<file path="config.mk">
export PLATFORM = ihp-sg13g2
export DESIGN_NAME = rggen_bus_slice
export DESIGN_NICKNAME = d
export VERILOG_FILES = /design/src/rtl/rggen_bus_slice.sv
export SDC_FILE = /design/constraint.sdc
export NUM_CORES = 1
export LEC_CHECK = 0
export ABC_CLOCK_PERIOD_IN_PS = 2450
export BUFFER_PORTS_ARGS = -buffer_cell sg13g2_buf_1
export CAP_MARGIN = 20
export CELL_PAD_IN_SITES_DETAIL_PLACEMENT = 1
export CELL_PAD_IN_SITES_GLOBAL_PLACEMENT = 1
export CORE_ASPECT_RATIO = 0.9
export CORE_MARGIN = 20
export CORE_UTILIZATION = 40
export CTS_BUF_LIST = sg13g2_buf_2 sg13g2_buf_4 sg13g2_buf_8
export CTS_CLUSTER_DIAMETER = 40
export DETAILED_ROUTE_END_ITERATION = 10
export PLACE_DENSITY_LB_ADDON = 0.1
export SLEW_MARGIN = 25
export SYNTH_ARGS = -nofsm -noshare
export SYNTH_HDL_FRONTEND = slang
export SYNTH_SLANG_ARGS = --single-unit
</file>
<file path="constraint.sdc">
create_clock -name i_clk -period 2.45 [get_ports i_clk]
set_input_delay 0.49 -clock i_clk [delete_from_list [all_inputs] [get_ports i_clk]]
set_output_delay 0.49 -clock i_clk [all_outputs]
set_load 0.02 [all_outputs]
</file>
<file path="src/rtl/rggen_bus_slice.sv">
// rggen_bus_slice: one-deep register slice between an rggen-style upstream
// bus master and a downstream register block. A request is captured in IDLE,
// presented downstream in REQUEST until accepted, and the response is
// returned upstream as a one-cycle o_s_ready pulse in RESPONSE. Every output
// comes from a flop, so there is no combinational path from input to output.
//
// Optional feature (macro RGGEN_BUS_SLICE_TIMEOUT_EN): a downstream timeout.
// A request that is not accepted within TIMEOUT cycles is answered upstream
// with RGGEN_SLAVE_ERROR and zero read data. Without the macro, REQUEST waits
// for i_m_ready indefinitely.
//
// Ports:
//   i_clk, i_rst          clock (rising edge), asynchronous active-high reset
//   i_s_valid/address/write/write_data/strobe   upstream request
//   o_s_ready/status/read_data                  upstream response
//   o_m_valid/address/write/write_data/strobe   downstream request
//   i_m_ready/status/read_data                  downstream response
// Status encoding: 00 OKAY, 01 EXOKAY, 10 SLAVE_ERROR, 11 DECODE_ERROR.

module rggen_bus_slice #(
  parameter int unsigned ADDRESS_WIDTH = 16,
  parameter int unsigned BUS_WIDTH     = 32,
  parameter int unsigned TIMEOUT       = 64
) (
  input  logic                     i_clk,
  input  logic                     i_rst,
  input  logic                     i_s_valid,
  input  logic [ADDRESS_WIDTH-1:0] i_s_address,
  input  logic                     i_s_write,
  input  logic [BUS_WIDTH-1:0]     i_s_write_data,
  input  logic [BUS_WIDTH/8-1:0]   i_s_strobe,
  output logic                     o_s_ready,
  output logic [1:0]               o_s_status,
  output logic [BUS_WIDTH-1:0]     o_s_read_data,
  output logic                     o_m_valid,
  output logic [ADDRESS_WIDTH-1:0] o_m_address,
  output logic                     o_m_write,
  output logic [BUS_WIDTH-1:0]     o_m_write_data,
  output logic [BUS_WIDTH/8-1:0]   o_m_strobe,
  input  logic                     i_m_ready,
  input  logic [1:0]               i_m_status,
  input  logic [BUS_WIDTH-1:0]     i_m_read_data
);

  localparam int unsigned STROBE_WIDTH = BUS_WIDTH / 8;

  localparam logic [1:0] RGGEN_OKAY        = 2'b00;
  localparam logic [1:0] RGGEN_SLAVE_ERROR = 2'b10;

  typedef enum logic [1:0] {
    IDLE     = 2'd0,
    REQUEST  = 2'd1,
    RESPONSE = 2'd2
  } state_e;

  state_e                   r_state;
  logic                     r_m_valid;
  logic [ADDRESS_WIDTH-1:0] r_m_address;
  logic                     r_m_write;
  logic [BUS_WIDTH-1:0]     r_m_write_data;
  logic [STROBE_WIDTH-1:0]  r_m_strobe;
  logic                     r_s_ready;
  logic [1:0]               r_s_status;
  logic [BUS_WIDTH-1:0]     r_s_read_data;

`ifdef RGGEN_BUS_SLICE_TIMEOUT_EN
  localparam int unsigned            COUNT_WIDTH  = 16;
  localparam logic [COUNT_WIDTH-1:0] TIMEOUT_LAST = COUNT_WIDTH'(TIMEOUT - 1);

  logic [COUNT_WIDTH-1:0] r_count;
  logic                   w_timeout;

  // Abort only when the downstream has not answered in the last allowed cycle;
  // a ready in that same cycle wins.
  assign w_timeout = (r_count == TIMEOUT_LAST) && !i_m_ready;
`else
  // TIMEOUT only matters when the timeout is built in.
  logic w_unused_timeout;
  assign w_unused_timeout = (TIMEOUT != 0);
`endif

  // Slice FSM with all outputs registered.
  always_ff @(posedge i_clk or posedge i_rst) begin
    if (i_rst) begin
      r_state        <= IDLE;
      r_m_valid      <= 1'b0;
      r_m_address    <= '0;
      r_m_write      <= 1'b0;
      r_m_write_data <= '0;
      r_m_strobe     <= '0;
      r_s_ready      <= 1'b0;
      r_s_status     <= RGGEN_OKAY;
      r_s_read_data  <= '0;
`ifdef RGGEN_BUS_SLICE_TIMEOUT_EN
      r_count        <= '0;
`endif
    end else begin
      case (r_state)
        IDLE: begin
          if (i_s_valid) begin
            r_m_valid      <= 1'b1;
            r_m_address    <= i_s_address;
            r_m_write      <= i_s_write;
            r_m_write_data <= i_s_write_data;
            r_m_strobe     <= i_s_strobe;
            r_state        <= REQUEST;
`ifdef RGGEN_BUS_SLICE_TIMEOUT_EN
            r_count        <= '0;
`endif
          end
        end
        REQUEST: begin
          if (i_m_ready) begin
            r_m_valid     <= 1'b0;
            r_s_ready     <= 1'b1;
            r_s_status    <= i_m_status;
            r_s_read_data <= i_m_read_data;
            r_state       <= RESPONSE;
          end
`ifdef RGGEN_BUS_SLICE_TIMEOUT_EN
          else if (w_timeout) begin
            r_m_valid     <= 1'b0;
            r_s_ready     <= 1'b1;
            r_s_status    <= RGGEN_SLAVE_ERROR;
            r_s_read_data <= '0;
            r_state       <= RESPONSE;
          end else begin
            r_count <= r_count + COUNT_WIDTH'(1);
          end
`endif
        end
        RESPONSE: begin
          r_s_ready <= 1'b0;
          r_state   <= IDLE;
        end
        default: begin
          r_m_valid <= 1'b0;
          r_s_ready <= 1'b0;
          r_state   <= IDLE;
        end
      endcase
    end
  end

  assign o_m_valid      = r_m_valid;
  assign o_m_address    = r_m_address;
  assign o_m_write      = r_m_write;
  assign o_m_write_data = r_m_write_data;
  assign o_m_strobe     = r_m_strobe;
  assign o_s_ready      = r_s_ready;
  assign o_s_status     = r_s_status;
  assign o_s_read_data  = r_s_read_data;

endmodule

</file>
==> results of run 1 <==
worst paths after layout:
kind                                        start                             to  slack (ns)  cells past startpoint
min reg2reg                 o_s_ready$_DFFE_PP0P_          o_s_ready$_DFFE_PP0P_        0.29                      2
min                         o_s_ready$_DFFE_PP0P_          o_s_ready$_DFFE_PP0P_        0.29                      2
max in group asynchronous                   i_rst  o_m_write_data[8]$_DFFE_PP0P_        1.34                      5
min in group asynchronous                   i_rst  o_s_read_data[31]$_DFFE_PP0P_        0.49                      2
max                                     i_s_valid     o_m_address[7]$_DFFE_PP0P_        1.16                      6
max reg2reg                r_state[1]$_DFFE_PP0P_     o_m_address[7]$_DFFE_PP0P_        1.19                      4
area by class of cell:
class,instances,area (µm²),area share (%)
Multi-Input combinational cell,96,1670,20.7
Inverter,5,32.7,0.404
Clock inverter,5,27.2,0.336
Timing Repair Buffer,207,1510,18.6
Sequential cell,91,4460,55.1
Clock buffer,17,392,4.84
metal layers:
layer / up-vias / track usage [%] / wire length, µm
Metal3: 8 / 11.7 / 6890
Metal4: 0 / 0 / 92
Metal1: 1225 / - / -
Metal5: - / 0 / 0
Metal2: 1021 / 16.8 / 7150
Yosys cell counts:
cell type and count:
a21oi_1 2, buf_16 8, buf_8 2, dfrbpq_1 91, inv_1 4, inv_4 1
mux2_1 84, mux2_2 3, nand2_2 1, nand3_1 1, nor2_1 1, nor2_2 1
nor3_2 1, o21ai_1 2
cells in the final DEF (no fill, tap or decap):
cell / count
mux2_1: 84
nand2_2: 1
inv_4: 1
nor2_2: 1
a21oi_1: 2
buf_2: 3
nand3_1: 1
nor2_1: 1
o21ai_1: 2
dfrbpq_1: 91
buf_4: 1
inv_1: 9
buf_1: 204
nor3_2: 1
mux2_2: 3
buf_8: 16
power breakdown:
part	internal [mW]	switching, mW
registers	3.01	0.245
logic	0.709	0.859
clock network	0.498	0.358
total	4.22	1.46
flip-flops by register name (all words and copies together) (netlist names):
name,flops
o_m_write,1
o_m_write_data,32
r_state,2
o_m_valid,1
o_s_read_data,32
o_s_status,2
o_m_strobe,4
o_s_ready,1
o_m_address,16
through the flow:
step           power (mW)  area, µm²  hold slack, ns  std cells
5_1_grt              5.96       8090           0.309        421
6_report             5.68       8090           0.292        421
4_1_cts              5.75       8090           0.299        421
3_5_place_dp         4.88       7670           0.288        399
2_1_floorplan        4.38       6580           0.288        202
3_3_place_gp         4.86       7670           0.281        399
logic make-up (layout without fill, tap and decap cells):
family | after synthesis | count (layout) | share of synthesized area (%)
buf+inv | 15 | 234 | 6.73
mux | 87 | 87 | 24.1
compound gates | 4 | 4 | 0.552
flops | 91 | 91 | 67.8
simple gates | 5 | 5 | 0.828
worst reg2reg max path, delay by kind of cell, from the launching register on:
kind | cells | stage delay (ns)
multiplexers | 1 | 0.21
buffers and inverters | 2 | 0.49
flip-flops | 1 | 0.22
AND/OR/NAND/NOR | 1 | 0.22
==> results.toml, run 1 <==
[status]
status = "finished with violations"
violations = "max-fanout violations"

[routing]
drt-total-wl_mm = 14.1
drc_errors = 0
vias = 2254
wl_per_cell_um = 33.6
ant_nets = 0
first_pass_iters = 4
drt_iter0_markers = 90
viasPerCell = 5.35

[global_route]
grt_pass1_vias = 2694
grt_max_degree = 17
antenna_found_initial = 0
overflow = 0
grt_pass1_wl_mm = 21.0
grt.total_usage_pct = 6.97

[placed_design]
port_buffers = 179
place_ws_ns = 0.777
gp_congestion = 0.587
hpwl_mm = 11.9

[setup_path]
cp_common_cell = "buf_1"
cp.arrival_ns = 1.51
critical_path.cell_chain = "buf_1 > inv_4 > nor3_2 > buf_1 > buf_1 > mux2_1"
worst_setup_path_start_kind = "input port"
cp_slowest_stage_delay_ns = 0.25
crit_fanout = 8
required_ns = 2.67
crit_buf_inv = 4
critical_path.slowest_cell = "buf_1"
cp-end-kind = "flip-flop"
path_class = "in -> reg"
crit_family = "buffers and inverters"

[yosys]
synth_nets = 293
ys_seq_elements = 91
yosysUniqueCellTypes = 14
yosys_warnings = 1
synth_cells = 202
synthTopCellsByArea = "dfrbpq_1 (68%), mux2_1 (23%), buf_16 (5.5%)"
synth.avg_cell_area_um2 = 32.6
yosysTopAreaCell = "dfrbpq_1"
synth_top_area_share_pct = 67.8
netlist_area_um2 = 6580
ys_seq_area_share_pct = 67.8

[timing]
min_period_over_period_pct = 52.8
slew_headroom_pct = 91.0
grt_setup_unrepaired = "false"
drv_slew = 0
drv_fanout = 1
layout_setup_ws_ns = 1.16
setup_tns_ns = 0
clock_skew_ns = 0.00211
fmax_mhz = 773
period_needed_ns = 1.29
hold_viol_final = 0
worstMarginPinSlew_ns = 0.226
setup_viol = 0

[layout]
diodes = 0
fin_util_pct = 51.2
nFillCells = 994
area.growth.synth_to_final_pct = 23.1
drive_gt1_share_pct = 6.41
nets = 509

[clock_network]
h-tree-depth = 4
clk_path_buf_depth = 2
cts.sinks = 91
clk_latency_ns = 0.33
cts_tree = "done"
cts_resized = 0
clkTransAtPathRegs_ns = 0.03
postCtsSetupBuffers = 0
cts_made_buffers = 17
hold_buffers = 0
root_buffer = "buf_4"

[power_and_ir_drop]
leakage_nw = 498
ir_drop_mv = 7.63
power_density_nw_per_um2 = 702

[floorplanning]
die_w_um = 175
core_area_um2 = 15800
die_h_um = 162
dieArea_um2 = 28300
start_util_pct = 41.6
tap_cells = 0
rows = 31
ios = 180

[job]
drv_cap = 0

[hold_path]
hp-class = "reg -> reg"
No activity file was read; power rests on OpenSTA's default activity.
==> inputs of run 2 (changes only) <==
--- a/config.mk
+++ b/config.mk
@@ -5,7 +5,7 @@
 export SDC_FILE = /design/constraint.sdc
 export NUM_CORES = 1
 export LEC_CHECK = 0
-export ABC_CLOCK_PERIOD_IN_PS = 2450
+export ABC_CLOCK_PERIOD_IN_PS = 1300
 export BUFFER_PORTS_ARGS = -buffer_cell sg13g2_buf_1
 export CAP_MARGIN = 20
 export CELL_PAD_IN_SITES_DETAIL_PLACEMENT = 1
==> constraint.sdc (replaced) <==
create_clock -name i_clk -period 1.3 [get_ports i_clk]
set_input_delay 0.26 -clock i_clk [delete_from_list [all_inputs] [get_ports i_clk]]
set_output_delay 0.26 -clock i_clk [all_outputs]
set_load 0.02 [all_outputs]
==> run 2 against run 1 <==
The flow still finishes with violations (max-fanout violations). Global-route usage down 0.12 points. Combinational power rose by 92%. Final cell count up 0.71%. Hold slack got worse by 0.18 ns. Sequential cell count unchanged. Non-clock buffer count up 3. Cell area is 0.78% higher. Via count increased by 2.1%. Die area did not move. Critical path depth fell by 1. Largest power group unchanged. Highest routed layer unchanged.
==> results.toml, run 2 (same netlist as run 1, synthesis figures left out) <==
[status]
status = "finished with violations"
violations = "max-fanout violations"

[routing]
drt-total-wl_mm = 14.1
ant_nets = 0
wl_per_cell_um = 33.3
wl_metal2_mm = 7.50
drc_errors = 0
drt_iter0_markers = 87
vias = 2302
wl_metal4_um = 22
metal3_length_mm = 6.60
viasPerCell = 5.43
first_pass_iters = 4
top_layer = "Metal4"

[floorplanning]
die_w_um = 175
ios = 180
core_area_um2 = 15800
rows = 31
dieArea_um2 = 28300
start_util_pct = 41.6
die_h_um = 162
tap_cells = 0

[timing]
slew_headroom_pct = 90.8
clock_skew_ns = 0.00316
layout_setup_ws_ns = 0.301
period_needed_ns = 0.999
grt_setup_unrepaired = "false"
whs_ns = 0.116
setup_viol = 0
min_period_over_period_pct = 76.8
fmax_mhz = 1000
drv_slew = 0
worstMarginPinSlew_ns = 0.231
hold_viol_final = 0
setup_tns_ns = 0
drv_fanout = 1

[clock_network]
cts_resized = 0
cts_tree = "done"
cts.sinks = 91
root_buffer = "buf_4"
hold_buffers = 0
clk_latency_ns = 0.33
cts_made_buffers = 17
postCtsSetupBuffers = 0
clkTransAtPathRegs_ns = 0.04
h-tree-depth = 4
clk_path_buf_depth = 2

[hold_path]
hp-class = "in -> reg"

[placed_design]
place_ws_ns = 0.129
gp_congestion = 0.589
port_buffers = 179
hpwl_mm = 11.7
placedCellCount = 402

[global_route]
antenna_found_initial = 0
grt.total_usage_pct = 6.85
grt_pass1_wl_mm = 20.9
overflow = 0
grt_pass1_vias = 2721
grt_max_degree = 17

[setup_path]
crit_buf_inv = 2
cp-startpoint = "r_state[0]$_DFFE_PP0P_"
r2r_end = "o_s_read_data[13]$_DFFE_PP0P_"
cp-endpoint = "o_s_read_data[13]$_DFFE_PP0P_"
crit_fanout = 8
r2r_start = "r_state[0]$_DFFE_PP0P_"
critical_path.slowest_cell = "dfrbpq_1"
critical_path.cell_chain = "nand2_2 > nor2_2 > buf_8 > buf_1 > mux2_1"
crit_cells = 5
cp-end-kind = "flip-flop"
path_class = "reg -> reg"
required_ns = 1.51
cp.arrival_ns = 1.21
crit_family = "buffers and inverters"
rr_worst_depth = 5
cp_slowest_stage_delay_ns = 0.22
regToRegSetupSlack_ns = 0.30
worst_setup_path_start_kind = "flip-flop"

[layout]
final_cell_mix = "buf_1 (196), dfrbpq_1 (91), mux2_1 (84)"
final_cell_count_no_fill = 424
drive_gt1_share_pct = 9.20
area.growth.synth_to_final_pct = 24.0
final_common_cell = "buf_1"
diodes = 0
nets = 512

[power_and_ir_drop]
swShare_pct = 25.7
p_int_mw = 7.97
leakage_nw = 497
power_density_nw_per_um2 = 1320
p_seq_share_pct = 56.9
ir_drop_mv = 10.9
p_clk_share_pct = 15.1
power_mw = 10.7
p_comb_share_pct = 28.0
p_switching_mw = 2.76

[job]
drv_cap = 0
## run 2: cell count changes in the layout (fill, tap and decap cells not counted), sizes merged
cell | before | now
buf | 224 | 227
## run 2: cell type report
class / count / area [µm²]
timing repair buffer: 210 / 1570
multi-input combinational: 96 / 1670
clock buffer: 17 / 392
sequential: 91 / 4460
inverter: 5 / 34.5
clock inverter: 5 / 27.2
fill: 988 / 7650
## run 2: how the worst min path moves through the flow
stage                     slack [ns]  depth (start not counted)                              to              startpoint
after CTS                        0.1                          2      o_m_address[7]$_DFFE_PP0P_          i_s_address[7]
after global routing            0.08                          2  o_m_write_data[23]$_DFFE_PP0P_      i_s_write_data[23]
final                           0.12                          2   o_s_read_data[26]$_DFFE_PP0P_       i_m_read_data[26]
after global placement          0.30                          2           o_s_ready$_DFFE_PP0P_   o_s_ready$_DFFE_PP0P_
after floorplan                 0.29                          1           o_s_ready$_DFFE_PP0P_  r_state[1]$_DFFE_PP0P_
after detailed placement        0.30                          2           o_s_ready$_DFFE_PP0P_   o_s_ready$_DFFE_PP0P_
## run 2: per-stage QoR
step / util, % / area [µm²]
after floorplan: - / 6580
after global placement: 48.9 / 7740
after detailed placement: 48.9 / 7740
after CTS: 51.6 / 8160
after global routing: 51.6 / 8160
final: 51.6 / 8160
## run 2: power by group through the flow
stage | Sequential [mW] | Clock, mW | Combinational [mW]
4_1_cts | 6.14 | 1.67 | 3.07
2_1_floorplan | 6.87 | 0 | 1.37
6_report | 6.10 | 1.62 | 3.01
3_3_place_gp | 6.16 | 0 | 3.01
5_1_grt | 6.24 | 1.76 | 3.23
3_5_place_dp | 6.15 | 0 | 3.07
## run 2: routing by layer
| layer | vias to the layer above | track usage [%] |
|---|---|---|
| Metal2 | 1072 | 16.5 |
| Metal4 | 0 | 0 |
| Metal1 | 1226 | - |
| Metal3 | 4 | 11.4 |
| Metal5 | - | 0 |
==> inputs of run 3 (changes only) <==
--- a/config.mk
+++ b/config.mk
@@ -5,14 +5,15 @@
 export SDC_FILE = /design/constraint.sdc
 export NUM_CORES = 1
 export LEC_CHECK = 0
-export ABC_CLOCK_PERIOD_IN_PS = 1300
+export ABC_AREA = 1
+export ABC_CLOCK_PERIOD_IN_PS = 870
 export BUFFER_PORTS_ARGS = -buffer_cell sg13g2_buf_1
 export CAP_MARGIN = 20
 export CELL_PAD_IN_SITES_DETAIL_PLACEMENT = 1
 export CELL_PAD_IN_SITES_GLOBAL_PLACEMENT = 1
 export CORE_ASPECT_RATIO = 0.9
 export CORE_MARGIN = 20
-export CORE_UTILIZATION = 40
+export CORE_UTILIZATION = 34
 export CTS_BUF_LIST = sg13g2_buf_2 sg13g2_buf_4 sg13g2_buf_8
 export CTS_CLUSTER_DIAMETER = 40
 export DETAILED_ROUTE_END_ITERATION = 10
==> constraint.sdc (replaced) <==
create_clock -name i_clk -period 0.87 [get_ports i_clk]
set_input_delay 0.174 -clock i_clk [delete_from_list [all_inputs] [get_ports i_clk]]
set_output_delay 0.174 -clock i_clk [all_outputs]
set_load 0.02 [all_outputs]
==> run 3 against run 2 <==
The run still ends with max-fanout violations unresolved. Global-route usage up 0.30 points. Clock skew up 0.00090 ns. Critical path depth grew 1. Combinational power up 39%. Sequential cell count stayed put. Setup slack worse by 0.25 ns. First-iteration DRC count grew 17%. Clock-buffer cell count unchanged. Sequential share of layout area is 5.9 points lower. Wire length increased by 25%. Sequential power rose by 44%. Clock power rose by 54%. Critical endpoint is now o_m_write_data[10]$_DFFE_PP0P_. Largest cell class unchanged.
==> results.toml, run 3 <==
[yosys]
synth.avg_cell_area_um2 = 17.7
yosysTopAreaCell = "dfrbpq_1"
synth_most_common_cell = "nand2_1"
ys_seq_elements = 91
netlist_area_um2 = 6940
yosysUniqueCellTypes = 13
yosys_warnings = 1
synth_cells = 392
ys_top_cells_by_count = "nand2_1 (212), dfrbpq_1 (91), nand3_1 (55)"
synth_ff_type = "dfrbpq_1"
synth_top_area_share_pct = 64.2
synth_nets = 483
synthTopCellsByArea = "dfrbpq_1 (64%), nand2_1 (22%), nand3_1 (7.2%)"
ys_seq_area_share_pct = 64.2

[floorplanning]
rows = 35
die_w_um = 191
die_h_um = 176
ios = 180
tap_cells = 0
core_area_um2 = 19900
dieArea_um2 = 33500
start_util_pct = 34.9

[placed_design]
hpwl_mm = 14.6
gp_congestion = 0.549
port_buffers = 179
placed_cell_area_um2 = 8590

[timing]
whs_ns = 0.111
slew_headroom_pct = 90.5
drv_slew = 0
drv_fanout = 1
grt_setup_unrepaired = "true"
hold_viol_final = 0
fmax_mhz = 1220
setup_tns_ns = 0
worstMarginPinSlew_ns = 0.237
setup_viol = 0
period_needed_ns = 0.819
clock_skew_ns = 0.00406
min_period_over_period_pct = 94.1

[power_and_ir_drop]
p_switching_mw = 4.26
p_int_mw = 11.2
ir_drop_mv = 18.7
p_seq_share_pct = 56.8
swShare_pct = 27.7
p_clk_share_pct = 16.2
power_density_nw_per_um2 = 1680
p_comb_share_pct = 27.0
leakage_nw = 667

[clock_network]
clk_latency_ns = 0.23
cts_tree = "done"
clkTransAtPathRegs_ns = 0.03
h-tree-depth = 4
root_buffer = "buf_8"
cts.sinks = 91
clk_path_buf_depth = 2
cts_made_buffers = 17

[hold_path]
hp-class = "in -> reg"
worstHoldPathCells = 3

[global_route]
antenna_found_initial = 0
grt_max_degree = 17
overflow = 0
grt_pass1_vias = 3658
grt.total_usage_pct = 7.14
grt_pass1_wl_mm = 26.6

[layout]
final_cell_mix = "nand2_1 (212), buf_1 (196), dfrbpq_1 (89)"
diodes = 0
drive_gt1_share_pct = 11.1
final_common_cell = "nand2_1"
final_area_um2 = 9160
nets = 719
area.growth.synth_to_final_pct = 31.9

[setup_path]
rr_worst_depth = 6
crit_fanout = 8
path_class = "reg -> reg"
cp.arrival_ns = 0.93
worst_setup_path_start_kind = "flip-flop"
cp-end-kind = "flip-flop"
required_ns = 0.98

[routing]
drt-total-wl_mm = 17.6
first_pass_iters = 4
wl_metal4_um = 23
ant_nets = 0
metal3_length_mm = 7.94
vias = 3197
drt_iter0_markers = 102
viasPerCell = 5.07
wl_metal2_mm = 9.62
drc_errors = 0
wl_per_cell_um = 27.9

[status]
violations = "max-fanout violations"
status = "finished with violations"

[job]
drv_cap = 0
## run 3: changes by cell type after synthesis, moves of 3 or more
| cell | before | now |
|---|---|---|
| mux2_1 | 84 | 0 |
| nand2_1 | 0 | 212 |
| buf_1 | 0 | 4 |
| mux2_2 | 3 | 0 |
| nand3_1 | 1 | 55 |
| buf_16 | 8 | 0 |
| buf_2 | 0 | 11 |
| buf_8 | 2 | 10 |
## run 3: logic make-up (layout without fill, tap and decap cells)
logic type             after synthesis  in the layout  share of synthesized area, %
AOI/OAI and AO/OA                    2              2                         0.261
buffers and inverters               29            268                          5.70
DFF                                 91             91                          64.2
and+or+nand+nor                    270            270                          29.8
## run 3: critical path, stage by stage, from the launching register on
cell and delay, ns:
dfrbpq_2 0.20, nor2_2 0.11, nand2_2 0.11, buf_2 0.12
buf_8 0.09, nand2_1 0.03, nand2_1 0.05
## run 3: power by group through the flow
stage	combinational [mW]	clock [mW]	sequential (mW)
finish	4.17	2.49	8.76
global route	4.64	2.72	8.93
CTS	4.18	2.57	8.79
detailed placement	4.16	0	8.83
global placement	4.09	0	8.80
floorplan	1.38	0	9.77
## run 3: repair_timing
| action | CTS | global route |
|---|---|---|
| hold buffers | 0 | 0 |
| resized for setup | 1 | 20 |
| pin swaps | 0 | 1 |
| setup buffers | 0 | 5 |
| endpoints found under the setup margin | 1 | 79 |
## run 3: worst paths after layout
check / slack, ns / to / startpoint
min in group asynchronous: 0.19 / o_m_write_data[19]$_DFFE_PP0P_ / i_rst
worst max register to register: 0.05 / o_m_write_data[10]$_DFFE_PP0P_ / r_state[0]$_DFFE_PP0P_
worst max-delay path: 0.05 / o_m_write_data[10]$_DFFE_PP0P_ / r_state[0]$_DFFE_PP0P_
max in group asynchronous: 0.38 / o_m_write_data[14]$_DFFE_PP0P_ / i_rst
worst min-delay path: 0.11 / o_s_read_data[6]$_DFFE_PP0P_ / i_m_read_data[6]
worst min register to register: 0.28 / o_s_ready$_DFFE_PP0P_ / r_state[1]$_DFFE_PP0P_
## run 3: metrics by stage
stage	std cells	power [mW]	setup slack, ns	util [%]
after floorplan	392	11.1	0.103	-
final	631	15.4	0.0510	46.1
after CTS	626	15.5	0.00390	45.4
after global placement	604	12.9	0.0216	43.2
after global routing	631	16.3	-0.0215	46.1
after detailed placement	604	13.0	-0.0144	43.2
## run 3: final cells by class
class | instances | area [µm²]
clock buffers | 17 | 401
repair buffers | 243 | 2160
clock inverters | 5 | 27.2
multi-input cells | 272 | 2090
fillers | 1410 | 10700
inverters | 3 | 21.8
flip-flops and latches | 91 | 4460
## run 3: metal layers
layer   track usage, %  up-vias  part of all wire, %
Metal5               0        -                    0
Metal4               0        0                 0.13
Metal3            11.5        4                   45
Metal2            17.7     1416                   55
Metal1               -     1777                    -
